This design was run with modified .lib files in place of the original ASAP7 PDK's. Gate delays, capacitances and power were changed (see the excerpt below), so these are not the results of the original ASAP7. The PDK's .lef, .gds and wire RC files are unchanged.

**src/rtl/axil_reg_pkg.sv**
```systemverilog
// Shared types and the address decoder for the AXI-Lite register slave.
// Used by axil_reg_slave (optional AXIL_REG_WR_PULSE_EN feature lives there).
package axil_reg_pkg;

    localparam logic [1:0] RESP_OKAY   = 2'b00;
    localparam logic [1:0] RESP_SLVERR = 2'b10;

    typedef enum logic [1:0] {
        W_IDLE,
        W_HAVE_ADDR,
        W_HAVE_DATA,
        W_RESP
    } wstate_t;

    typedef enum logic {
        R_IDLE,
        R_RESP
    } rstate_t;

    typedef struct packed {
        logic        is_rw;
        logic        is_ro;
        logic [29:0] index;
    } dec_t;

    // Addresses below base wrap to huge offsets; the explicit guard keeps
    // them unmapped even when the wrapped index would land in range.
    function automatic dec_t decode(
        input logic [31:0] addr,
        input logic [31:0] base,
        input int unsigned num_rw,
        input int unsigned num_ro
    );
        logic [31:0] offset;
        logic [31:0] idx;
        logic        above;
        dec_t        d;
        offset  = addr - base;
        idx     = {2'b00, offset[31:2]};
        above   = (addr >= base);
        d.index = offset[31:2];
        d.is_rw = above && (idx < num_rw);
        d.is_ro = above && (idx >= num_rw) && (idx < num_rw + num_ro);
        return d;
    endfunction

endpackage

```
**src/rtl/axil_if.sv**
```systemverilog
// AXI-Lite bus bundle: 32-bit address/data, 4-bit strobe.
// s_axil is the slave view, m_axil the master view.
interface axil_if;

    logic [31:0] awaddr;
    logic        awvalid;
    logic        awready;
    logic [31:0] wdata;
    logic [3:0]  wstrb;
    logic        wvalid;
    logic        wready;
    logic [1:0]  bresp;
    logic        bvalid;
    logic        bready;
    logic [31:0] araddr;
    logic        arvalid;
    logic        arready;
    logic [31:0] rdata;
    logic [1:0]  rresp;
    logic        rvalid;
    logic        rready;

    modport s_axil (
        input  awaddr, awvalid, wdata, wstrb, wvalid, bready,
        input  araddr, arvalid, rready,
        output awready, wready, bresp, bvalid,
        output arready, rdata, rresp, rvalid
    );

    modport m_axil (
        output awaddr, awvalid, wdata, wstrb, wvalid, bready,
        output araddr, arvalid, rready,
        input  awready, wready, bresp, bvalid,
        input  arready, rdata, rresp, rvalid
    );

endinterface

```
**src/rtl/axil_reg_slave.sv**
```systemverilog
// AXI-Lite register bank: NUM_RW control regs, NUM_RO status regs.
// Define AXIL_REG_WR_PULSE_EN to add per-register write strobes.
module axil_reg_slave
    import axil_reg_pkg::*;
#(
    parameter int unsigned NUM_RW    = 8,
    parameter int unsigned NUM_RO    = 4,
    parameter logic [31:0] BASE_ADDR = 32'h0000_0000,
    parameter logic [31:0] RW_RESET  = 32'h0000_0000
) (
    input  logic                  aclk,
    input  logic                  aresetn,
    axil_if.s_axil                s_axil,
`ifdef AXIL_REG_WR_PULSE_EN
    output logic [NUM_RW-1:0]     wr_pulse,
`endif
    output logic [NUM_RW*32-1:0]  reg_out,
    input  logic [((NUM_RO > 0) ? NUM_RO : 1)*32-1:0] reg_in
);

    wstate_t wstate;
    rstate_t rstate;

    logic [NUM_RW-1:0][31:0] regs;

    logic [31:0] aw_addr_q;
    logic [31:0] w_data_q;
    logic [3:0]  w_strb_q;

    logic        aw_hs;
    logic        w_hs;
    logic        ar_hs;
    logic        commit;
    logic        w_ok;
    logic [31:0] c_addr;
    logic [31:0] c_data;
    logic [3:0]  c_strb;
    dec_t        wdec;
    dec_t        rdec;
    logic [31:0] rd_val;

    assign s_axil.awready = (wstate == W_IDLE) || (wstate == W_HAVE_DATA);
    assign s_axil.wready  = (wstate == W_IDLE) || (wstate == W_HAVE_ADDR);
    assign s_axil.arready = (rstate == R_IDLE);

    assign aw_hs = s_axil.awvalid && s_axil.awready;
    assign w_hs  = s_axil.wvalid && s_axil.wready;
    assign ar_hs = s_axil.arvalid && s_axil.arready;

    // Commit uses whichever half was latched earlier plus the live half.
    assign c_addr = (wstate == W_HAVE_ADDR) ? aw_addr_q : s_axil.awaddr;
    assign c_data = (wstate == W_HAVE_DATA) ? w_data_q : s_axil.wdata;
    assign c_strb = (wstate == W_HAVE_DATA) ? w_strb_q : s_axil.wstrb;

    assign wdec = decode(c_addr, BASE_ADDR, NUM_RW, NUM_RO);
    assign rdec = decode(s_axil.araddr, BASE_ADDR, NUM_RW, NUM_RO);
    assign w_ok = wdec.is_rw && !wdec.is_ro;

    assign reg_out = regs;

    always_comb begin
        commit = 1'b0;
        case (wstate)
            W_IDLE:      commit = aw_hs && w_hs;
            W_HAVE_ADDR: commit = w_hs;
            W_HAVE_DATA: commit = aw_hs;
            default:     commit = 1'b0;
        endcase
    end

    always_ff @(posedge aclk or negedge aresetn) begin
        if (!aresetn) begin
            wstate       <= W_IDLE;
            aw_addr_q    <= '0;
            w_data_q     <= '0;
            w_strb_q     <= '0;
            s_axil.bvalid <= 1'b0;
            s_axil.bresp  <= RESP_OKAY;
        end else if (commit) begin
            wstate        <= W_RESP;
            s_axil.bvalid <= 1'b1;
            s_axil.bresp  <= w_ok ? RESP_OKAY : RESP_SLVERR;
        end else begin
            case (wstate)
                W_IDLE: begin
                    if (aw_hs) begin
                        aw_addr_q <= s_axil.awaddr;
                        wstate    <= W_HAVE_ADDR;
                    end else if (w_hs) begin
                        w_data_q <= s_axil.wdata;
                        w_strb_q <= s_axil.wstrb;
                        wstate   <= W_HAVE_DATA;
                    end
                end
                W_RESP: begin
                    if (s_axil.bready) begin
                        s_axil.bvalid <= 1'b0;
                        wstate        <= W_IDLE;
                    end
                end
                default: ;
            endcase
        end
    end

    always_ff @(posedge aclk or negedge aresetn) begin
        if (!aresetn) begin
            for (int i = 0; i < NUM_RW; i++) begin
                regs[i] <= RW_RESET;
            end
        end else if (commit && w_ok) begin
            for (int i = 0; i < NUM_RW; i++) begin
                if (wdec.index == 30'(i)) begin
                    for (int b = 0; b < 4; b++) begin
                        if (c_strb[b]) begin
                            regs[i][8*b +: 8] <= c_data[8*b +: 8];
                        end
                    end
                end
            end
        end
    end

    always_comb begin
        rd_val = '0;
        for (int i = 0; i < NUM_RW; i++) begin
            if (rdec.is_rw && rdec.index == 30'(i)) begin
                rd_val = regs[i];
            end
        end
        for (int j = 0; j < NUM_RO; j++) begin
            if (rdec.is_ro && rdec.index == 30'(NUM_RW + j)) begin
                rd_val = reg_in[32*j +: 32];
            end
        end
    end

    always_ff @(posedge aclk or negedge aresetn) begin
        if (!aresetn) begin
            rstate        <= R_IDLE;
            s_axil.rvalid <= 1'b0;
            s_axil.rdata  <= '0;
            s_axil.rresp  <= RESP_OKAY;
        end else begin
            case (rstate)
                R_IDLE: begin
                    if (ar_hs) begin
                        s_axil.rdata  <= rd_val;
                        s_axil.rresp  <= (rdec.is_rw || rdec.is_ro) ?
                                         RESP_OKAY : RESP_SLVERR;
                        s_axil.rvalid <= 1'b1;
                        rstate        <= R_RESP;
                    end
                end
                R_RESP: begin
                    if (s_axil.rready) begin
                        s_axil.rvalid <= 1'b0;
                        rstate        <= R_IDLE;
                    end
                end
                default: rstate <= R_IDLE;
            endcase
        end
    end

`ifdef AXIL_REG_WR_PULSE_EN
    always_ff @(posedge aclk or negedge aresetn) begin
        if (!aresetn) begin
            wr_pulse <= '0;
        end else begin
            wr_pulse <= '0;
            if (commit && w_ok) begin
                for (int i = 0; i < NUM_RW; i++) begin
                    if (wdec.index == 30'(i)) begin
                        wr_pulse[i] <= 1'b1;
                    end
                end
            end
        end
    end
`endif

endmodule
```
**src/flat_wrapper.sv**
```systemverilog
// flat-port wrapper written by rule: the top's interface ports become plain ports
module axil_reg_slave_flat import axil_reg_pkg::*;
#(
    parameter int unsigned NUM_RW    = 8,
    parameter int unsigned NUM_RO    = 4,
    parameter logic [31:0] BASE_ADDR = 32'h0000_0000,
    parameter logic [31:0] RW_RESET  = 32'h0000_0000
)
  (aclk, aresetn, reg_out, reg_in, s_axil_awaddr, s_axil_awvalid, s_axil_wdata, s_axil_wstrb, s_axil_wvalid, s_axil_bready, s_axil_araddr, s_axil_arvalid, s_axil_rready, s_axil_awready, s_axil_wready, s_axil_bresp, s_axil_bvalid, s_axil_arready, s_axil_rdata, s_axil_rresp, s_axil_rvalid);
  axil_if s_axil_i ();
  input  logic aclk;
  input  logic aresetn;
  output logic [NUM_RW*32-1:0] reg_out;
  input  logic [((NUM_RO > 0) ? NUM_RO : 1)*32-1:0] reg_in;
  input wire logic [$bits(s_axil_i.awaddr)-1:0] s_axil_awaddr;
  input wire logic [$bits(s_axil_i.awvalid)-1:0] s_axil_awvalid;
  input wire logic [$bits(s_axil_i.wdata)-1:0] s_axil_wdata;
  input wire logic [$bits(s_axil_i.wstrb)-1:0] s_axil_wstrb;
  input wire logic [$bits(s_axil_i.wvalid)-1:0] s_axil_wvalid;
  input wire logic [$bits(s_axil_i.bready)-1:0] s_axil_bready;
  input wire logic [$bits(s_axil_i.araddr)-1:0] s_axil_araddr;
  input wire logic [$bits(s_axil_i.arvalid)-1:0] s_axil_arvalid;
  input wire logic [$bits(s_axil_i.rready)-1:0] s_axil_rready;
  output wire logic [$bits(s_axil_i.awready)-1:0] s_axil_awready;
  output wire logic [$bits(s_axil_i.wready)-1:0] s_axil_wready;
  output wire logic [$bits(s_axil_i.bresp)-1:0] s_axil_bresp;
  output wire logic [$bits(s_axil_i.bvalid)-1:0] s_axil_bvalid;
  output wire logic [$bits(s_axil_i.arready)-1:0] s_axil_arready;
  output wire logic [$bits(s_axil_i.rdata)-1:0] s_axil_rdata;
  output wire logic [$bits(s_axil_i.rresp)-1:0] s_axil_rresp;
  output wire logic [$bits(s_axil_i.rvalid)-1:0] s_axil_rvalid;
  assign s_axil_i.awaddr = s_axil_awaddr;
  assign s_axil_i.awvalid = s_axil_awvalid;
  assign s_axil_i.wdata = s_axil_wdata;
  assign s_axil_i.wstrb = s_axil_wstrb;
  assign s_axil_i.wvalid = s_axil_wvalid;
  assign s_axil_i.bready = s_axil_bready;
  assign s_axil_i.araddr = s_axil_araddr;
  assign s_axil_i.arvalid = s_axil_arvalid;
  assign s_axil_i.rready = s_axil_rready;
  assign s_axil_awready = s_axil_i.awready;
  assign s_axil_wready = s_axil_i.wready;
  assign s_axil_bresp = s_axil_i.bresp;
  assign s_axil_bvalid = s_axil_i.bvalid;
  assign s_axil_arready = s_axil_i.arready;
  assign s_axil_rdata = s_axil_i.rdata;
  assign s_axil_rresp = s_axil_i.rresp;
  assign s_axil_rvalid = s_axil_i.rvalid;
  axil_reg_slave #(.NUM_RW(NUM_RW), .NUM_RO(NUM_RO), .BASE_ADDR(BASE_ADDR), .RW_RESET(RW_RESET)) u_core (.aclk(aclk), .aresetn(aresetn), .s_axil(s_axil_i), .reg_out(reg_out), .reg_in(reg_in));
endmodule
```
**config.mk**
```make
export PLATFORM = asap7
export DESIGN_NAME = axil_reg_slave_flat
export DESIGN_NICKNAME = d
export VERILOG_FILES = /design/src/rtl/axil_reg_pkg.sv /design/src/rtl/axil_if.sv /design/src/rtl/axil_reg_slave.sv /design/src/flat_wrapper.sv
export SDC_FILE = /design/constraint.sdc
export NUM_CORES = 1
export LEC_CHECK = 0
export BC_NLDM_LIB_FILES = /design/modified/asap7sc7p5t_AO_RVT_FF_nldm_211120.lib /design/modified/asap7sc7p5t_INVBUF_RVT_FF_nldm_220122.lib /design/modified/asap7sc7p5t_OA_RVT_FF_nldm_211120.lib /design/modified/asap7sc7p5t_SIMPLE_RVT_FF_nldm_211120.lib /design/modified/asap7sc7p5t_SEQ_RVT_FF_nldm_220123.lib
export BUFFER_PORTS_ARGS = -buffer_cell BUFx2_ASAP7_75t_R
export CAP_MARGIN = 30
export CORE_AREA = 3 3 25.5 25.7
export CORNER = BC
export CTS_CLUSTER_SIZE = 16
export DETAILED_ROUTE_END_ITERATION = 7
export DIE_AREA = 0 0 28.5 28.7
export GPL_ROUTABILITY_DRIVEN = 1
export HOLD_SLACK_MARGIN = 12.0
export PLACE_DENSITY = 0.88
export SYNTH_ARGS = -nofsm -noshare
export SYNTH_HDL_FRONTEND = slang
export SYNTH_SLANG_ARGS = --single-unit
```
**constraint.sdc**
```tcl
# times in ps, capacitances in fF
create_clock -name aclk -period 940 [get_ports aclk]
set_input_delay 47 -clock aclk [delete_from_list [all_inputs] [get_ports aclk]]
set_output_delay 47 -clock aclk [all_outputs]
set_load 2 [all_outputs]
```
**asap7_excerpts/config.mk**
```make
# Excerpt of asap7/config.mk
# A value set with ?= is a default, which the design's own settings replace.
export DONT_USE_CELLS          = *x1p*_ASAP7* *xp*_ASAP7*
export DONT_USE_CELLS          += SDF* ICG*
export IO_PLACER_H             ?= M4
export IO_PLACER_V             ?= M5
export MIN_ROUTING_LAYER       ?= M2
export MIN_CLK_ROUTING_LAYER   ?= M4
export MAX_ROUTING_LAYER       ?= M7
```
**asap7_excerpts/tech.lef**
```lef
# Excerpt of asap7/lef/asap7_tech_1x_201209.lef
LAYER M1
  TYPE ROUTING ;
  DIRECTION VERTICAL ;
  PITCH 0.036 ;
  WIDTH 0.018 ;
END M1
LAYER M2
  TYPE ROUTING ;
  DIRECTION HORIZONTAL ;
  WIDTH 0.018 ;
  PITCH 0.045 0.036 ;
END M2
LAYER M3
  TYPE ROUTING ;
  DIRECTION VERTICAL ;
  PITCH 0.036 ;
  WIDTH 0.018 ;
END M3
LAYER M4
  TYPE ROUTING ;
  DIRECTION HORIZONTAL ;
  PITCH 0.048 ;
  WIDTH 0.024 ;
END M4
LAYER M5
  TYPE ROUTING ;
  DIRECTION VERTICAL ;
  PITCH 0.048 ;
  WIDTH 0.024 ;
END M5
LAYER M6
  TYPE ROUTING ;
  DIRECTION HORIZONTAL ;
  PITCH 0.064 ;
  WIDTH 0.032 ;
END M6
LAYER M7
  TYPE ROUTING ;
  DIRECTION VERTICAL ;
  PITCH 0.064 ;
  WIDTH 0.032 ;
  TYPE ROUTING ;
  DIRECTION VERTICAL ;
END M7
# Excerpt of asap7/lef/asap7sc7p5t_28_R_1x_220121a.lef
SITE asap7sc7p5t
  CLASS CORE ;
  SIZE 0.054 BY 0.270 ;
END asap7sc7p5t
```
**asap7_excerpts/setRC.tcl**
```tcl
# Excerpt of asap7/setRC.tcl
# kohm/um and fF/um, for estimates until the routed wires are extracted.
set_layer_rc -layer M2 -resistance 4.62311E-02 -capacitance 1.84542E-01
set_layer_rc -layer M3 -resistance 3.63251E-02 -capacitance 1.53955E-01
set_layer_rc -layer M4 -resistance 2.03083E-02 -capacitance 1.89434E-01
set_layer_rc -layer M5 -resistance 1.93005E-02 -capacitance 1.71593E-01
set_layer_rc -layer M6 -resistance 1.18619E-02 -capacitance 1.76146E-01
set_layer_rc -layer M7 -resistance 1.25311E-02 -capacitance 1.47030E-01
set_wire_rc -signal -resistance 3.23151E-02 -capacitance 1.73323E-01
set_wire_rc -clock -resistance 5.13971E-02 -capacitance 1.44549E-01
```
**asap7_excerpts/modified/cells.lib**
```liberty
/* modified .lib: these are not the original PDK's values */
/* An excerpt, not the whole library; the values are the modified ones that the flow read. Cells:
   for some kinds of gate, the type with the most instances after synthesis (run 1). Some cells of
   the worst setup path after synthesis (run 1) are included. Some of that path's arcs have their
   delay table, with only the index points near the path's slews and loads. Where several tables fit
   an arc's edges, the slowest sets its delay; tables that set no delay on this path are left out.
   Further tables are examples, with their first few index points only. Units and nominal
   conditions, the same in each file, are given once. Everything else is left out. */
/* /design/modified/asap7sc7p5t_AO_RVT_FF_nldm_211120.lib (modified) */
library (asap7sc7p5t_AO_RVT_FF_nldm_211120) {
  delay_model : table_lookup;
  capacitive_load_unit (1,ff);
  leakage_power_unit : "1pW";
  time_unit : "1ps";
  voltage_unit : "1V";
  nom_voltage : 0.77;
  lu_table_template (delay_template_7x7_x1) {
    variable_1 : input_net_transition;
    variable_2 : total_output_net_capacitance;
  }
  power_lut_template (power_template_7x7_x1) {
    variable_1 : input_transition_time;
    variable_2 : total_output_net_capacitance;
  }
  cell (AO21x1_ASAP7_75t_R) {
    area : 0.08748;
    leakage_power () {
      value : 41.8277;
    }
    pin (Y) {
      direction : output;
      function : "(A1 * A2) + (B)";
      max_capacitance : 46.08;
      internal_power () {
        related_pin : "B";
        when : "(!A1 * !A2)";
        rise_power (power_template_7x7_x1) {
          index_1 ("5, 10");
          index_2 ("0.72, 1.44, 2.88");
          values ( \
            "0.166914, 0.174767, 0.181577", \
            "0.1589, 0.165361, 0.17241" \
          );
        }
      }
    }
    pin (A1) {
      direction : input;
      capacitance : 0.551807;
      rise_capacitance : 0.551807;
      fall_capacitance : 0.544321;
    }
    pin (A2) {
      direction : input;
      capacitance : 0.564414;
      rise_capacitance : 0.564414;
      fall_capacitance : 0.564261;
    }
    pin (B) {
      direction : input;
      capacitance : 0.564672;
      rise_capacitance : 0.557868;
      fall_capacitance : 0.564672;
    }
  }
  cell (AO32x1_ASAP7_75t_R) {
    area : 0.11664;
    pin (Y) {
      direction : output;
      function : "(A1 * A2 * A3) + (B1 * B2)";
      max_capacitance : 46.08;
      timing () {
        related_pin : "B1";
        timing_sense : positive_unate;
        timing_type : combinational;
        when : "(A1 * A2 * !A3 * B2)";
        cell_rise (delay_template_7x7_x1) {
          index_1 ("5, 10, 20");
          index_2 ("1.44, 2.88, 5.76");
          values ( \
            "18.8285, 23.2838, 31.1086", \
            "20.2536, 24.7135, 32.5277", \
            "22.8105, 27.2669, 35.1067" \
          );
        }
      }
    }
    pin (A1) {
      direction : input;
      capacitance : 0.49478;
      rise_capacitance : 0.490419;
      fall_capacitance : 0.49478;
    }
    pin (A2) {
      direction : input;
      capacitance : 0.418066;
      rise_capacitance : 0.418066;
      fall_capacitance : 0.415085;
    }
    pin (A3) {
      direction : input;
      capacitance : 0.460529;
      rise_capacitance : 0.460529;
      fall_capacitance : 0.45731;
    }
    pin (B1) {
      direction : input;
      capacitance : 0.432459;
      rise_capacitance : 0.431792;
      fall_capacitance : 0.432459;
    }
    pin (B2) {
      direction : input;
      capacitance : 0.394349;
      rise_capacitance : 0.394349;
      fall_capacitance : 0.38978;
    }
  }
}
/* /design/modified/asap7sc7p5t_INVBUF_RVT_FF_nldm_220122.lib (modified) */
library (asap7sc7p5t_INVBUF_RVT_FF_nldm_211120) {
  lu_table_template (delay_template_7x7_x1) {
    variable_1 : input_net_transition;
    variable_2 : total_output_net_capacitance;
  }
  cell (BUFx2_ASAP7_75t_R) {
    area : 0.0729;
    leakage_power () {
      value : 50.4476;
    }
    pin (Y) {
      direction : output;
      function : "A";
      max_capacitance : 92.16;
    }
    pin (A) {
      direction : input;
      capacitance : 0.663598;
      rise_capacitance : 0.663598;
      fall_capacitance : 0.663212;
    }
  }
  cell (BUFx3_ASAP7_75t_R) {
    area : 0.08748;
    pin (Y) {
      direction : output;
      function : "A";
      max_capacitance : 92.16;
      timing () {
        related_pin : "A";
        timing_sense : positive_unate;
        timing_type : combinational;
        cell_fall (delay_template_7x7_x1) {
          index_1 ("20, 40, 80");
          index_2 ("5.76, 11.52, 23.04");
          values ( \
            "25.2232, 30.95, 41.7583", \
            "30.974, 36.8135, 47.6731", \
            "39.026, 45.0025, 55.9456" \
          );
        }
      }
    }
    pin (A) {
      direction : input;
      capacitance : 0.79754;
      rise_capacitance : 0.797371;
      fall_capacitance : 0.79754;
    }
  }
  cell (INVx1_ASAP7_75t_R) {
    area : 0.04374;
    leakage_power () {
      value : 29.0284;
    }
    pin (Y) {
      direction : output;
      function : "!A";
      max_capacitance : 46.08;
      timing () {
        related_pin : "A";
        timing_sense : negative_unate;
        timing_type : combinational;
        cell_rise (delay_template_7x7_x1) {
          index_1 ("10, 20, 40");
          index_2 ("5.76, 11.52, 23.04");
          values ( \
            "20.5916, 35.9749, 66.6888", \
            "24.1515, 39.4859, 70.1283", \
            "31.2208, 46.7983, 77.5631" \
          );
        }
      }
    }
    pin (A) {
      direction : input;
      capacitance : 0.587996;
      rise_capacitance : 0.587963;
      fall_capacitance : 0.587996;
    }
  }
}
/* /design/modified/asap7sc7p5t_OA_RVT_FF_nldm_211120.lib (modified) */
library (asap7sc7p5t_OA_RVT_FF_nldm_211120) {
  lu_table_template (delay_template_7x7_x1) {
    variable_1 : input_net_transition;
    variable_2 : total_output_net_capacitance;
  }
  power_lut_template (power_template_7x7_x1) {
    variable_1 : input_transition_time;
    variable_2 : total_output_net_capacitance;
  }
  cell (OA21x2_ASAP7_75t_R) {
    area : 0.10206;
    leakage_power () {
      value : 111.289;
    }
    pin (Y) {
      direction : output;
      function : "(A1 * B) + (A2 * B)";
      max_capacitance : 92.16;
      timing () {
        related_pin : "B";
        timing_sense : positive_unate;
        timing_type : combinational;
        when : "(A1 * !A2)";
        cell_rise (delay_template_7x7_x1) {
          index_1 ("5, 10, 20");
          index_2 ("1.44, 2.88");
          values ( \
            "16.3828, 18.9592", \
            "17.3101, 19.8849", \
            "19.1209, 21.6921" \
          );
        }
      }
      internal_power () {
        related_pin : "B";
        when : "(!A1 * A2)";
        rise_power (power_template_7x7_x1) {
          index_1 ("5, 10, 20");
          index_2 ("1.44, 2.88, 5.76");
          values ( \
            "0.30954, 0.323865, 0.339828", \
            "0.301129, 0.314503, 0.331314", \
            "0.294349, 0.303919, 0.309814" \
          );
        }
      }
    }
    pin (A1) {
      direction : input;
      capacitance : 0.537971;
      rise_capacitance : 0.530804;
      fall_capacitance : 0.537971;
    }
    pin (A2) {
      direction : input;
      capacitance : 0.564186;
      rise_capacitance : 0.564186;
      fall_capacitance : 0.564126;
    }
    pin (B) {
      direction : input;
      capacitance : 0.553599;
      rise_capacitance : 0.553599;
      fall_capacitance : 0.547449;
    }
  }
}
/* /design/modified/asap7sc7p5t_SIMPLE_RVT_FF_nldm_211120.lib (modified) */
library (asap7sc7p5t_SIMPLE_RVT_FF_nldm_250407) {
  lu_table_template (delay_template_7x7) {
    variable_1 : input_net_transition;
    variable_2 : total_output_net_capacitance;
  }
  cell (AND3x1_ASAP7_75t_R) {
    area : 0.08748;
    cell_leakage_power : 30.9515;
    leakage_power () {
      value : 30.9515;
    }
    pin (Y) {
      direction : output;
      function : "(A * B * C)";
      max_capacitance : 46.08;
    }
    pin (A) {
      direction : input;
      capacitance : 0.620656;
      rise_capacitance : 0.619801;
      fall_capacitance : 0.620656;
    }
    pin (B) {
      direction : input;
      capacitance : 0.581825;
      rise_capacitance : 0.581825;
      fall_capacitance : 0.571212;
    }
    pin (C) {
      direction : input;
      capacitance : 0.613146;
      rise_capacitance : 0.613146;
      fall_capacitance : 0.601804;
    }
  }
  cell (AND5x1_ASAP7_75t_R) {
    area : 0.11664;
    pin (Y) {
      direction : output;
      function : "(A * B * C * D * E)";
      max_capacitance : 368.64;
      timing () {
        related_pin : "D";
        timing_sense : positive_unate;
        timing_type : combinational;
        cell_rise (delay_template_7x7) {
          index_1 ("5, 10, 20");
          index_2 ("5.76, 11.52");
          values ( \
            "42.9185, 58.836", \
            "43.6827, 59.6158", \
            "45.0067, 60.9195" \
          );
        }
      }
    }
    pin (A) {
      direction : input;
      capacitance : 0.537492;
      rise_capacitance : 0.535718;
      fall_capacitance : 0.537492;
    }
    pin (B) {
      direction : input;
      capacitance : 0.494987;
      rise_capacitance : 0.494987;
      fall_capacitance : 0.485363;
    }
    pin (C) {
      direction : input;
      capacitance : 0.493645;
      rise_capacitance : 0.493645;
      fall_capacitance : 0.483162;
    }
    pin (D) {
      direction : input;
      capacitance : 0.493339;
      rise_capacitance : 0.493339;
      fall_capacitance : 0.482282;
    }
    pin (E) {
      direction : input;
      capacitance : 0.532385;
      rise_capacitance : 0.532385;
      fall_capacitance : 0.520502;
    }
  }
  cell (NAND2x1_ASAP7_75t_R) {
    area : 0.08748;
    cell_leakage_power : 48.195;
    leakage_power () {
      value : 48.195;
    }
    pin (Y) {
      direction : output;
      function : "(!A) + (!B)";
      max_capacitance : 46.08;
      timing () {
        related_pin : "A";
        timing_sense : negative_unate;
        timing_type : combinational;
        cell_rise (delay_template_7x7) {
          index_1 ("5, 10");
          index_2 ("0.72, 1.44");
          values ( \
            "5.9713, 7.51304", \
            "7.23336, 8.78431" \
          );
        }
      }
    }
    pin (A) {
      direction : input;
      capacitance : 1.0574;
      rise_capacitance : 1.0574;
      fall_capacitance : 1.0244;
    }
    pin (B) {
      direction : input;
      capacitance : 1.05894;
      rise_capacitance : 1.05736;
      fall_capacitance : 1.05894;
    }
  }
  cell (NOR2x1_ASAP7_75t_R) {
    area : 0.08748;
    cell_leakage_power : 35.7809;
    leakage_power () {
      value : 35.7809;
    }
    pin (Y) {
      direction : output;
      function : "(!A * !B)";
      max_capacitance : 46.08;
      timing () {
        related_pin : "A";
        timing_sense : negative_unate;
        timing_type : combinational;
        cell_rise (delay_template_7x7) {
          index_1 ("5, 10");
          index_2 ("0.72, 1.44");
          values ( \
            "7.41358, 9.47765", \
            "8.74522, 10.8752" \
          );
        }
      }
    }
    pin (A) {
      direction : input;
      capacitance : 1.39448;
      rise_capacitance : 1.34752;
      fall_capacitance : 1.39448;
    }
    pin (B) {
      direction : input;
      capacitance : 1.41336;
      rise_capacitance : 1.41336;
      fall_capacitance : 1.41085;
    }
  }
  cell (OR4x1_ASAP7_75t_R) {
    area : 0.10206;
    cell_leakage_power : 46.4373;
    leakage_power () {
      value : 46.4373;
    }
    pin (Y) {
      direction : output;
      function : "(A) + (B) + (C) + (D)";
      max_capacitance : 46.08;
      timing () {
        related_pin : "A";
        timing_sense : positive_unate;
        timing_type : combinational;
        cell_rise (delay_template_7x7) {
          index_1 ("5, 10, 20");
          index_2 ("0.72, 1.44, 2.88");
          values ( \
            "10.2705, 12.3911, 16.368", \
            "11.738, 13.8611, 17.8497", \
            "13.7608, 15.9263, 19.9489" \
          );
        }
      }
    }
    pin (A) {
      direction : input;
      capacitance : 0.781747;
      rise_capacitance : 0.781747;
      fall_capacitance : 0.779902;
    }
    pin (B) {
      direction : input;
      capacitance : 0.730238;
      rise_capacitance : 0.716551;
      fall_capacitance : 0.730238;
    }
    pin (C) {
      direction : input;
      capacitance : 0.728677;
      rise_capacitance : 0.713603;
      fall_capacitance : 0.728677;
    }
    pin (D) {
      direction : input;
      capacitance : 0.750227;
      rise_capacitance : 0.733837;
      fall_capacitance : 0.750227;
    }
  }
  cell (TIEHIx1_ASAP7_75t_R) {
    area : 0.04374;
    cell_leakage_power : 0.588095;
    leakage_power () {
      value : 0.588095;
    }
    pin (H) {
      direction : output;
      function : "1";
    }
  }
}
/* /design/modified/asap7sc7p5t_SEQ_RVT_FF_nldm_220123.lib (modified) */
library (asap7sc7p5t_SEQ_RVT_FF_nldm_220123) {
  lu_table_template (delay_template_7x7) {
    variable_1 : input_net_transition;
    variable_2 : total_output_net_capacitance;
  }
  power_lut_template (passive_power_template_7x1) {
    variable_1 : input_transition_time;
  }
  cell (DFFASRHQNx1_ASAP7_75t_R) {
    area : 0.37908;
    leakage_power () {
      value : 175.417;
    }
    pin (QN) {
      direction : output;
      function : "IQN";
      max_capacitance : 46.08;
      timing () {
        related_pin : "CLK";
        timing_sense : non_unate;
        timing_type : rising_edge;
        cell_fall (delay_template_7x7) {
          index_1 ("5, 10");
          index_2 ("1.44, 2.88");
          values ( \
            "53.7861, 62.1863", \
            "55.8306, 64.2317" \
          );
        }
      }
    }
    pin (CLK) {
      direction : input;
      capacitance : 0.427679;
      rise_capacitance : 0.427679;
      fall_capacitance : 0.427514;
      internal_power () {
        when : "(!D * !RESETN * !SETN * !QN)";
        rise_power (passive_power_template_7x1) {
          index_1 ("5, 10");
          values ( \
            "0.48168, 0.47471" \
          );
        }
      }
    }
    pin (D) {
      direction : input;
      capacitance : 0.529915;
      rise_capacitance : 0.529915;
      fall_capacitance : 0.527434;
    }
    pin (RESETN) {
      direction : input;
      capacitance : 0.682473;
      rise_capacitance : 0.682473;
      fall_capacitance : 0.680258;
    }
    pin (SETN) {
      direction : input;
      capacitance : 0.989791;
      rise_capacitance : 0.987793;
      fall_capacitance : 0.989791;
    }
    ff (IQN,IQNN) {
      clear : "!SETN";
      clocked_on : "CLK";
      next_state : "!D";
      preset : "!RESETN";
    }
  }
}
```
The following results are with the modified .lib, not the original.
Use of the excerpt's cells after synthesis (run 1)
Instances and area: AO21x1 (count 429, area of all instances 37.529 µm²); DFFASRHQNx1 (count 361, area of all instances 136.848 µm²); OA21x2 (count 359, area of all instances 36.640 µm²); INVx1 (count 309, area of all instances 13.516 µm²); BUFx2 (count 141, area of all instances 10.279 µm²); NOR2x1 (count 134, area of all instances 11.722 µm²); NAND2x1 (count 55, area of all instances 4.811 µm²); OR4x1 (count 31, area of all instances 3.164 µm²); AND3x1 (count 22, area of all instances 1.925 µm²); BUFx3 (count 8, area of all instances 0.700 µm²); AND5x1 (count 3, area of all instances 0.350 µm²); AO32x1 (count 3, area of all instances 0.350 µm²); TIEHIx1 (count 1, area of all instances 0.044 µm²); types not in the excerpt (24) (count 328, area of all instances 41.845 µm²); total (count 2184, area of all instances 299.721 µm²).

Worst setup path after synthesis (run 1), arc by arc
Ideal clock, no wire load.

Path type: register to register. Launch clock arrival: 0.0 ps.

Arcs: DFFASRHQNx1 (arc CLK -> QN, edges rise -> fall, slew at the input 0.0 ps, fanout 2, load 2.80 fF, cell delay 59.7 ps); BUFx3 (arc A -> Y, edges fall -> fall, slew at the input 35.1 ps, fanout 7, load 5.99 fF, cell delay 29.8 ps); INVx1 (arc A -> Y, edges fall -> rise, slew at the input 16.6 ps, fanout 8, load 5.96 fF, cell delay 23.5 ps); AND5x1 (arc B -> Y, edges rise -> rise, slew at the input 38.6 ps, fanout 1, load 0.43 fF, cell delay 32.1 ps); AO32x1 (arc B1 -> Y, edges rise -> rise, slew at the input 11.4 ps, fanout 3, load 1.49 fF, cell delay 20.8 ps); AND5x1 (arc D -> Y, edges rise -> rise, slew at the input 13.8 ps, fanout 4, load 2.48 fF, cell delay 35.1 ps); AND3x1 (arc A -> Y, edges rise -> rise, slew at the input 22.3 ps, fanout 1, load 0.66 fF, cell delay 20.0 ps); BUFx2 (arc A -> Y, edges rise -> rise, slew at the input 9.1 ps, fanout 9, load 7.35 fF, cell delay 27.0 ps); BUFx2 (arc A -> Y, edges rise -> rise, slew at the input 29.3 ps, fanout 10, load 5.64 fF, cell delay 29.9 ps); AO21x1 (arc A2 -> Y, edges rise -> rise, slew at the input 23.9 ps, fanout 1, load 0.55 fF, cell delay 15.3 ps); OA21x2 (arc B -> Y, edges rise -> rise, slew at the input 7.0 ps, fanout 1, load 0.53 fF, cell delay 15.1 ps).

Arrival: 308.2 ps. Required time: 920.5 ps. Path slack: 612.3 ps.

The following results are with the modified .lib, not the original.
==> results.py, run 1 <==
metrics = {
    "grt": {
        "grt_pass1_vias": 25200,
        "grt_usage_pct": 16.3,
        "grt_max_degree": 126,
        "grt_pass1_wl_um": 16500,
        "overflow": 0,
    },
    "synth": {
        "syn_inst": 2184,
        "yosysUniqueCellTypes": 37,
        "post-synth-top-area-cell": "DFFASRHQNx1",
        "synth.area.top_cells": "DFFASRHQNx1, AO21x1, OA21x2",
        "synth_top_area_share_pct": 45.7,
        "synth_top_cells_by_count": "AO21x1, DFFASRHQNx1, OA21x2, INVx1, BUFx2",
        "yosysMostFrequentCell": "AO21x1",
        "netlist_area_sq_um": 300,
        "ys_warn_count": 1,
        "async_reset_ff_share_pct": 100,
        "avgSynthCellArea_sq_um": 0.137,
        "ys_seq_area_share_pct": 45.7,
        "ys_ff_latch": 361,
        "ys.flop_type": "DFFASRHQNx1",
    },
    "clocking": {
        "cts_tree": "done",
        "cts.clk_slew.worst_paths_ps": 13,
        "numCtsBuffers": 26,
        "cts-root-buf": "BUFx8",
        "cts.hold.buffers_added": 448,
        "clockBufferDepth": 3,
        "cts_setup_buffers": 0,
        "clk_latency_ps": 93,
        "clock-sinks": 361,
        "htreeDepth": 1,
    },
    "place": {
        "io_buffers": 525,
        "dp_hpwl_um": 8290,
        "gp_congestion": 0.667,
        "place_area_sq_um": 347,
    },
    "timing": {
        "fin_crit_ps": 493,
        "worstMarginPinSlew_ps": 431,
        "fin_worst_skew_ps": 9.92,
        "rsz0062_at_grt": "false",
        "relSlewSlack_pct": -34.8,
        "timing.final.crit_share_pct": 52.5,
        "tns_ps": 0,
        "final_hold_viol_count": 0,
        "max_freq_mhz": 2030,
        "drv_slew": 80,
        "setup_viol": 0,
    },
    "hold_path": {
        "hold_class": "in2reg",
    },
    "power_and_ir_drop": {
        "switchingPower_uw": 577,
        "peakVddDrop_mv": 2.43,
        "power_switching_share_pct": 31.3,
        "sequentialPowerShare_pct": 41.0,
        "share_comb_of_total_power_pct": 32.2,
        "internal_power_uw": 1260,
        "p_per_area_nw_per_um2": 4730,
        "pwr-share-clk_pct": 26.8,
        "leakage_uw": 0.161,
    },
    "routing": {
        "first_pass_iters": 4,
        "routed_via_density": 8.26,
        "wl_per_cell_um": 3.32,
        "drc_errors": 0,
        "ant_nets": 0,
        "first_iter_violations": 1099,
        "num_vias": 29400,
        "wirelength_um": 11800,
    },
    "floorplanning": {
        "die_area_sq_um": 818,
        "core_area_sq_um": 503,
        "ios": 532,
        "num_rows": 83,
        "fp.dieH_um": 28.7,
        "initial_core_util_pct": 59.5,
        "die_x_um": 28.5,
    },
    "critical_path": {
        "critPathArrivalTime_ps": 562,
        "cp_common_cell": "BUFx3",
        "end_kind": "flip-flop",
        "crit_buf_inv": 4,
        "path_cells": "INVx1, NAND2x2, BUFx3, BUFx24, NOR2x1, AO21x1, BUFx3, NAND2x1, OA21x2",
        "critPathMaxFanout": 72,
        "start_kind": "flip-flop",
        "crit_family": "buffers and inverters",
        "slowest_delay_ps": 106,
        "cpMaxStageDelayCell": "DFFASRHQNx1",
        "crit_type": "reg2reg",
        "crit_required_ps": 1009,
    },
    "layout": {
        "nFillCells": 2133,
        "drive_gt1_share_pct": 43.8,
        "seqCellArea_sq_um": 137,
        "nets": 3627,
        "final_area_sq_um": 389,
        "syn_to_final_growth_pct": 29.9,
        "antenna_cells": 0,
        "multiInputGateArea_sq_um": 135,
    },
    "flow_run": {
        "drv_cap": 0,
    },
    "status": {
        "status": "finished with violations",
        "failed_checks": "max-slew violations",
    },
}
layout make-up:
class / count / share of cell area [%]
Clock buffer: 28 / 2.18
Inverter: 309 / 3.47
Multi-Input combinational cell: 1341 / 34.8
Sequential cell: 361 / 35.2
Tap cell: 166 / 1.24
Tie cell: 363 / 4.08
Timing Repair Buffer: 990 / 19.1
logic make-up (layout without fill, tap and decap cells):
| logic type | count (synthesis) | after routing | synth area share [%] |
|---|---|---|---|
| compound gates | 1016 | 1016 | 35.2 |
| buf+inv | 480 | 1327 | 9.19 |
| flops | 361 | 361 | 45.7 |
| other cells | 2 | 363 | 0.0292 |
| simple gates | 325 | 325 | 9.94 |
per-layer routing:
| layer | global-route usage [%] | up-vias | wire length (um) |
|---|---|---|---|
| M7 | 0 | - | 0 |
| M6 | 0 | 0 | 6 |
| M5 | 5.81 | 18 | 751 |
| M4 | 10.2 | 535 | 2710 |
| M3 | 30.5 | 4032 | 5170 |
| M2 | 33.9 | 15200 | 3170 |
| M1 | - | 9578 | - |
state kept, by name, indices dropped and copies added, names as in the netlist, 2 cells and up:
name,flops
u_core.w_strb_q,4
u_core.wstate,2
u_core.s_axil.rdata,32
u_core.w_data_q,32
u_core.reg_out,256
u_core.aw_addr_q,30
path summary, 6_finish.rpt:
path / from / endpoint / slack, ps / cells after the start
setup reg to reg: u_core.wstate[1]$_DFFE_PN0P_ / u_core.reg_out[215]$_DFFE_PN0P_ / 447 / 9
hold / removal: s_axil_araddr[5] / u_core.s_axil.rresp[1]$_DFFE_PN0P_ / 16 / 4
max in group asynchronous: aresetn / u_core.reg_out[111]$_DFFE_PN0P_ / 622 / 8
setup / recovery: u_core.wstate[1]$_DFFE_PN0P_ / u_core.reg_out[215]$_DFFE_PN0P_ / 447 / 9
min in group asynchronous: aresetn / u_core.reg_out[134]$_DFFE_PN0P_ / 27 / 6
hold reg to reg: u_core.s_axil.bresp[1]$_DFFE_PN0P_ / u_core.s_axil.bresp[1]$_DFFE_PN0P_ / 60 / 2
power by group through the flow:
stage               combinational, uW  clock (uW)  sequential, uW
floorplan                         370           0             753
global route                      607         505             756
finish                            593         492             755
detailed placement                446           0             762
CTS                               564         485             750
global placement                  436           0             760
placed cells by master, fill, tap and decap left out, types with 3 or more instances in the layout:
master / instances
TIEHIx1: 361
AO22x1: 10
BUFx2: 971
BUFx3: 9
INVx1: 309
BUFx8: 5
OR3x1: 23
AND3x1: 22
OR3x2: 3
NAND2x1: 54
AND4x1: 7
AOI21x1: 16
AND2x2: 4
OR5x1: 10
NOR2x1: 134
OR2x2: 25
OA222x2: 7
DFFASRHQNx1: 361
BUFx16f: 24
AO21x1: 429
OAI21x1: 26
AO221x1: 62
OA21x2: 359
AND5x1: 3
OA211x2: 27
BUFx12f: 3
OA22x2: 34
OAI22x1: 35
BUFx24: 3
AO32x1: 3
OR4x1: 31
AOI22x1: 4
tightest hold or removal path, cell delays in order:
cell and delay (ps):
BUFx2 18, AND2x2 16, OR4x1 28, OA21x2 13
through the flow:
step | std cells | power [uW] | util (%) | setup WS, ps | hold slack (ps)
floorplan | 2545 | 1120 | - | 612 | 24.5
global placement | 3075 | 1200 | 68.7 | 462 | 54.8
finish | 3558 | 1840 | 77.3 | 447 | 15.8
detailed placement | 3078 | 1210 | 68.9 | 460 | 55.7
CTS | 3554 | 1800 | 77.1 | 487 | 12.3
global route | 3558 | 1870 | 77.3 | 447 | 13.4
Note: power is estimated with default switching activity, not from simulation.
==> inputs of run 2 (changes only) <==
Settings changed: CORE_AREA 3 3 25.5 25.7 to 3 3 27.6 27.8, DIE_AREA 0 0 28.5 28.7 to 0 0 30.6 30.8, PLACE_DENSITY 0.88 to 0.79.
Clock period 940 ps to 390 ps, I/O delays scaled along.
The following results are with the modified .lib, not the original.
==> run 2 against run 1 <==
Against the previous run: the flow now finishes without violations; non-clock buffer count is 300 higher; fmax is 40% higher; flip-flop and latch count stayed put; die area rose by 15%; clock power up 140%; register-to-register slack worse by 410 ps; cell count grew 8.8%; largest cell class unchanged; combinational power rose to 2.6 times the previous value; critical path type unchanged.
==> results.py, run 2 (same netlist as run 1, synthesis figures left out) <==
metrics = {
    "critical_path": {
        "rrSetupSlack_ps": 37,
        "slowest_delay_ps": 54,
        "crit_required_ps": 458,
        "start_kind": "flip-flop",
        "path_cells": "BUFx3, AOI22x1, BUFx2, OA211x2, AND4x1, AND3x1, BUFx6f, NAND2x1, OA21x2",
        "critPathMaxFanout": 27,
        "end_kind": "flip-flop",
        "crit_type": "reg2reg",
        "cpMaxStageDelayCell": "DFFASRHQNx1",
        "critPathArrivalTime_ps": 420,
    },
    "layout": {
        "drive_gt1_share_pct": 48.3,
        "layoutNonFillerInstCount": 3872,
        "mostFrequentLayoutCells": "BUFx2, AO21x1, DFFASRHQNx1, TIEHIx1, OA21x2",
        "nets": 3927,
        "antenna_cells": 0,
        "nFillCells": 2892,
        "syn_to_final_growth_pct": 37.3,
        "multiInputGateArea_sq_um": 135,
        "seqCellArea_sq_um": 137,
        "final_common_cell": "BUFx2",
        "largest_reg_flops": 256,
    },
    "grt": {
        "grt_usage_pct": 14.7,
        "grt_pass1_vias": 25800,
        "grt_pass1_wl_um": 17000,
        "overflow": 0,
        "grt_max_degree": 114,
    },
    "floorplanning": {
        "num_rows": 90,
        "fp.dieH_um": 30.8,
        "ios": 532,
        "die_area_sq_um": 942,
        "initial_core_util_pct": 50.2,
        "core_area_sq_um": 597,
        "die_x_um": 30.6,
    },
    "timing": {
        "worstMarginPinSlew_ps": 222,
        "tns_ps": 0,
        "rsz0062_at_grt": "false",
        "fin_crit_ps": 353,
        "fin_worst_skew_ps": 10.3,
        "timing.final.crit_share_pct": 90.4,
        "setup_viol": 0,
        "relSlewSlack_pct": 30.6,
        "drv_slew": 0,
        "final_hold_viol_count": 0,
        "max_freq_mhz": 2840,
    },
    "flow_run": {
        "drv_cap": 0,
    },
    "status": {
        "status": "complete, no violations",
    },
    "power_and_ir_drop": {
        "power_uw": 4530,
        "leakage_uw": 0.170,
        "peakVddDrop_mv": 5.09,
        "p_per_area_nw_per_um2": 11000,
    },
    "hold_path": {
        "hold_class": "in2reg",
    },
    "routing": {
        "wirelength_um": 12500,
        "ant_nets": 0,
        "routed_via_density": 7.96,
        "first_iter_violations": 797,
        "wl_m2_um": 3520,
        "route.m3.wl_um": 5680,
        "drc_errors": 0,
        "first_pass_iters": 4,
        "dr_wl_m4_um": 2630,
        "num_vias": 30800,
        "wl_per_cell_um": 3.23,
    },
    "clocking": {
        "cts.hold.buffers_added": 635,
        "cts_setup_buffers": 0,
        "clock-sinks": 361,
        "cts.clk_slew.worst_paths_ps": 13,
        "clk_latency_ps": 94,
        "htreeDepth": 1,
        "cts_tree": "done",
        "numCtsBuffers": 26,
        "cts-root-buf": "BUFx8",
        "clockBufferDepth": 3,
    },
    "place": {
        "io_buffers": 525,
        "dp_hpwl_um": 8910,
        "dp_cells": 3129,
        "gp_congestion": 0.640,
    },
}
run 2: final timing paths:
check / cells after the start / end / start
setup / recovery: 9 / u_core.reg_out[167]$_DFFE_PN0P_ / u_core.wstate[1]$_DFFE_PN0P_
hold / removal: 6 / u_core.s_axil.rdata[22]$_DFFE_PN0P_ / reg_in[118]
setup reg to reg: 9 / u_core.reg_out[167]$_DFFE_PN0P_ / u_core.wstate[1]$_DFFE_PN0P_
hold reg to reg: 3 / u_core.reg_out[225]$_DFFE_PN0P_ / u_core.reg_out[225]$_DFFE_PN0P_
max in group asynchronous: 6 / u_core.w_data_q[9]$_DFFE_PN0P_ / aresetn
min in group asynchronous: 6 / u_core.reg_out[142]$_DFFE_PN0P_ / aresetn
run 2: per-stage QoR:
| stage | utilization [%] | setup slack, ps | hold slack [ps] | area [sq um] |
|---|---|---|---|---|
| after detailed placement | 58.8 | 29.7 | 27.6 | 351 |
| final | 68.9 | 37.3 | 13.9 | 412 |
| after global placement | 58.8 | 35.8 | 27.6 | 351 |
| after CTS | 68.0 | 56.5 | -20.3 | 406 |
| after global routing | 68.9 | 39.1 | 12.2 | 412 |
| after floorplan | - | 62.3 | -2.98 | 316 |
run 2: worst max-delay path: cells and delay by family, from the launching register on:
family / cells / cell delay (ps)
AOI/OAI and AO/OA: 3 / 72
buffers and inverters: 3 / 90
and+or+nand+nor: 3 / 87
DFF: 1 / 54
run 2: cell type report:
cell class,count,area share (%)
clock buffer,28,2.06
inverter,309,3.28
multi-input combinational,1341,32.9
sequential,361,33.2
tap,180,1.28
tie,363,3.86
timing repair buffer,1290,23.4
run 2: power breakdown:
part | total (uW) | switching, uW | internal (uW) | leakage, uW
Combinational | 1540 | 770 | 768 | 0.131
Clock | 1190 | 489 | 700 | 0.00496
Sequential | 1800 | 156 | 1650 | 0.0346
Total | 4530 | 1420 | 3120 | 0.170
run 2: routing by layer:
layer	up-vias	track usage, %	share of wire (%)
M7	-	0	0
M2	16300	30.7	28
M5	26	4.19	5.1
M6	0	0	0.27
M3	3725	28.2	45
M1	10200	-	-
M4	570	9.16	21
==> inputs of run 3 (changes only) <==
Settings changed: CORE_AREA 3 3 27.6 27.8 to 3 3 27.4 27.6, CTS_BUF_LIST from default to BUFx4_ASAP7_75t_R BUFx8_ASAP7_75t_R, DIE_AREA 0 0 30.6 30.8 to 0 0 30.4 30.6, PLACE_DENSITY 0.79 to 0.8.
The following results are with the modified .lib, not the original.
==> run 3 against run 2 <==
Against the previous run: the flow now finishes with violations (max-slew violations); design area decreased by 2.0%; worst setup slack got worse by 11 ps; count of clock-buffer cells in the layout increased by 22; wire length decreased by 3.6%; non-clock buffer count decreased by 114; clock power decreased by 11%; largest cell class unchanged; largest power group unchanged.
==> results.py, run 3 (same netlist as run 1, synthesis figures left out) <==
metrics = {
    "floorplanning": {
        "num_rows": 90,
        "fp.dieH_um": 30.6,
        "die_area_sq_um": 930,
        "die_x_um": 30.4,
        "core_area_sq_um": 592,
        "ios": 532,
        "initial_core_util_pct": 50.6,
    },
    "critical_path": {
        "setup.worst_path.start": "u_core.wstate[1]$_DFFE_PN0P_",
        "critPathMaxFanout": 25,
        "end_kind": "flip-flop",
        "critPathArrivalTime_ps": 424,
        "reg2reg_depth": 8,
        "path_cells": "NOR2x1, INVx1, OA211x2, AND5x1, AND3x1, BUFx6f, AO21x1, OA21x2",
        "r2r_start": "u_core.wstate[1]$_DFFE_PN0P_",
        "start_kind": "flip-flop",
        "crit_required_ps": 450,
        "slowest_delay_ps": 102,
        "crit_family": "simple AND/OR/NAND/NOR gates",
        "crit_type": "reg2reg",
        "cpMaxStageDelayCell": "DFFASRHQNx1",
        "cp_num_cells": 8,
        "crit_buf_inv": 2,
    },
    "layout": {
        "syn_to_final_growth_pct": 34.7,
        "final_common_cell": "BUFx2",
        "fin_util_pct": 68.2,
        "mostFrequentLayoutCells": "BUFx2, AO21x1, DFFASRHQNx1, TIEHIx1, OA21x2",
        "seqCellArea_sq_um": 137,
        "multiInputGateArea_sq_um": 135,
        "drive_gt1_share_pct": 47.0,
        "nets": 3824,
        "antenna_cells": 0,
        "nFillCells": 2855,
        "largest_reg_flops": 256,
    },
    "power_and_ir_drop": {
        "leakage_uw": 0.166,
        "peakVddDrop_mv": 4.46,
        "p_per_area_nw_per_um2": 10800,
    },
    "place": {
        "io_buffers": 525,
        "gp_congestion": 0.668,
        "dp_hpwl_um": 8730,
    },
    "routing": {
        "drc_errors": 0,
        "ant_nets": 0,
        "wirelength_um": 12000,
        "wl_per_cell_um": 3.17,
        "first_iter_violations": 842,
        "routed_via_density": 7.94,
        "num_vias": 30100,
        "first_pass_iters": 5,
    },
    "grt": {
        "grt_max_degree": 111,
        "grt_usage_pct": 14.7,
        "grt_pass1_vias": 25600,
        "overflow": 0,
        "grt_pass1_wl_um": 16800,
    },
    "clocking": {
        "cts_tree": "done",
        "cts_setup_buffers": 0,
        "cts.clk_slew.worst_paths_ps": 14,
        "clock-sinks": 361,
        "cts.hold.buffers_added": 593,
        "cts-root-buf": "BUFx8",
        "htreeDepth": 2,
        "clk_latency_ps": 80,
        "numCtsBuffers": 37,
        "clockBufferDepth": 3,
    },
    "status": {
        "failed_checks": "max-slew violations",
        "status": "finished with violations",
    },
    "timing": {
        "tns_ps": 0,
        "whs_ps": 17.4,
        "fin_worst_skew_ps": 4.95,
        "drv_slew": 19,
        "final_hold_viol_count": 0,
        "relSlewSlack_pct": -1.62,
        "max_freq_mhz": 2750,
        "fin_crit_ps": 364,
        "rsz0062_at_grt": "false",
        "timing.final.crit_share_pct": 93.2,
        "worstMarginPinSlew_ps": 325,
        "setup_viol": 0,
    },
    "hold_path": {
        "hold_class": "in2async",
    },
    "flow_run": {
        "drv_cap": 0,
    },
}
[run 3: area by class of cell]
type,instances,area share [%]
clock inverters,15,0.199
multi-input cells,1341,33.5
flip-flops and latches,361,33.9
inverters,309,3.35
repair buffers,1176,21.8
tie cells,363,3.93
well taps,180,1.30
clock buffers,50,1.97
[run 3: metal layers]
layer / vias up / global-route usage, % / routed length, um
M1: 9998 / - / -
M2: 16000 / 31.3 / 3590
M3: 3681 / 28.4 / 5400
M4: 458 / 8.98 / 2470
M5: 24 / 3.75 / 557
M6: 2 / 0 / 16
M7: - / 0 / 4
[run 3: worst min-delay path, delay by kind of cell]
family,cells,cell delay [ps]
buffers and inverters,6,106
[run 3: report_power, final]
group / switching [uW] / internal, uW / leakage, uW
registers: 160 / 1650 / 0.0346
clock network: 468 / 594 / 0.00429
logic: 741 / 756 / 0.127
[run 3: worst paths after layout]
kind | to | slack (ps)
worst max register to register | u_core.reg_out[53]$_DFFE_PN0P_ | 26
worst max-delay path | u_core.reg_out[53]$_DFFE_PN0P_ | 26
max in group asynchronous | u_core.reg_out[54]$_DFFE_PN0P_ | 230
min in group aclk | u_core.s_axil.rdata[18]$_DFFE_PN0P_ | 19
worst min-delay path | u_core.reg_out[11]$_DFFE_PN0P_ | 17
worst min register to register | u_core.s_axil.rresp[1]$_DFFE_PN0P_ | 61
[run 3: through the flow]
step | area (sq um) | cells | worst slack [ps] | power (uW)
detailed placement | 351 | 3134 | 38.7 | 2950
floorplan | 316 | 2545 | 62.3 | 2710
CTS | 403 | 3792 | 37.7 | 4300
finish | 404 | 3795 | 26.4 | 4370
global route | 404 | 3795 | 20.7 | 4450
global placement | 351 | 3134 | 42.4 | 2930
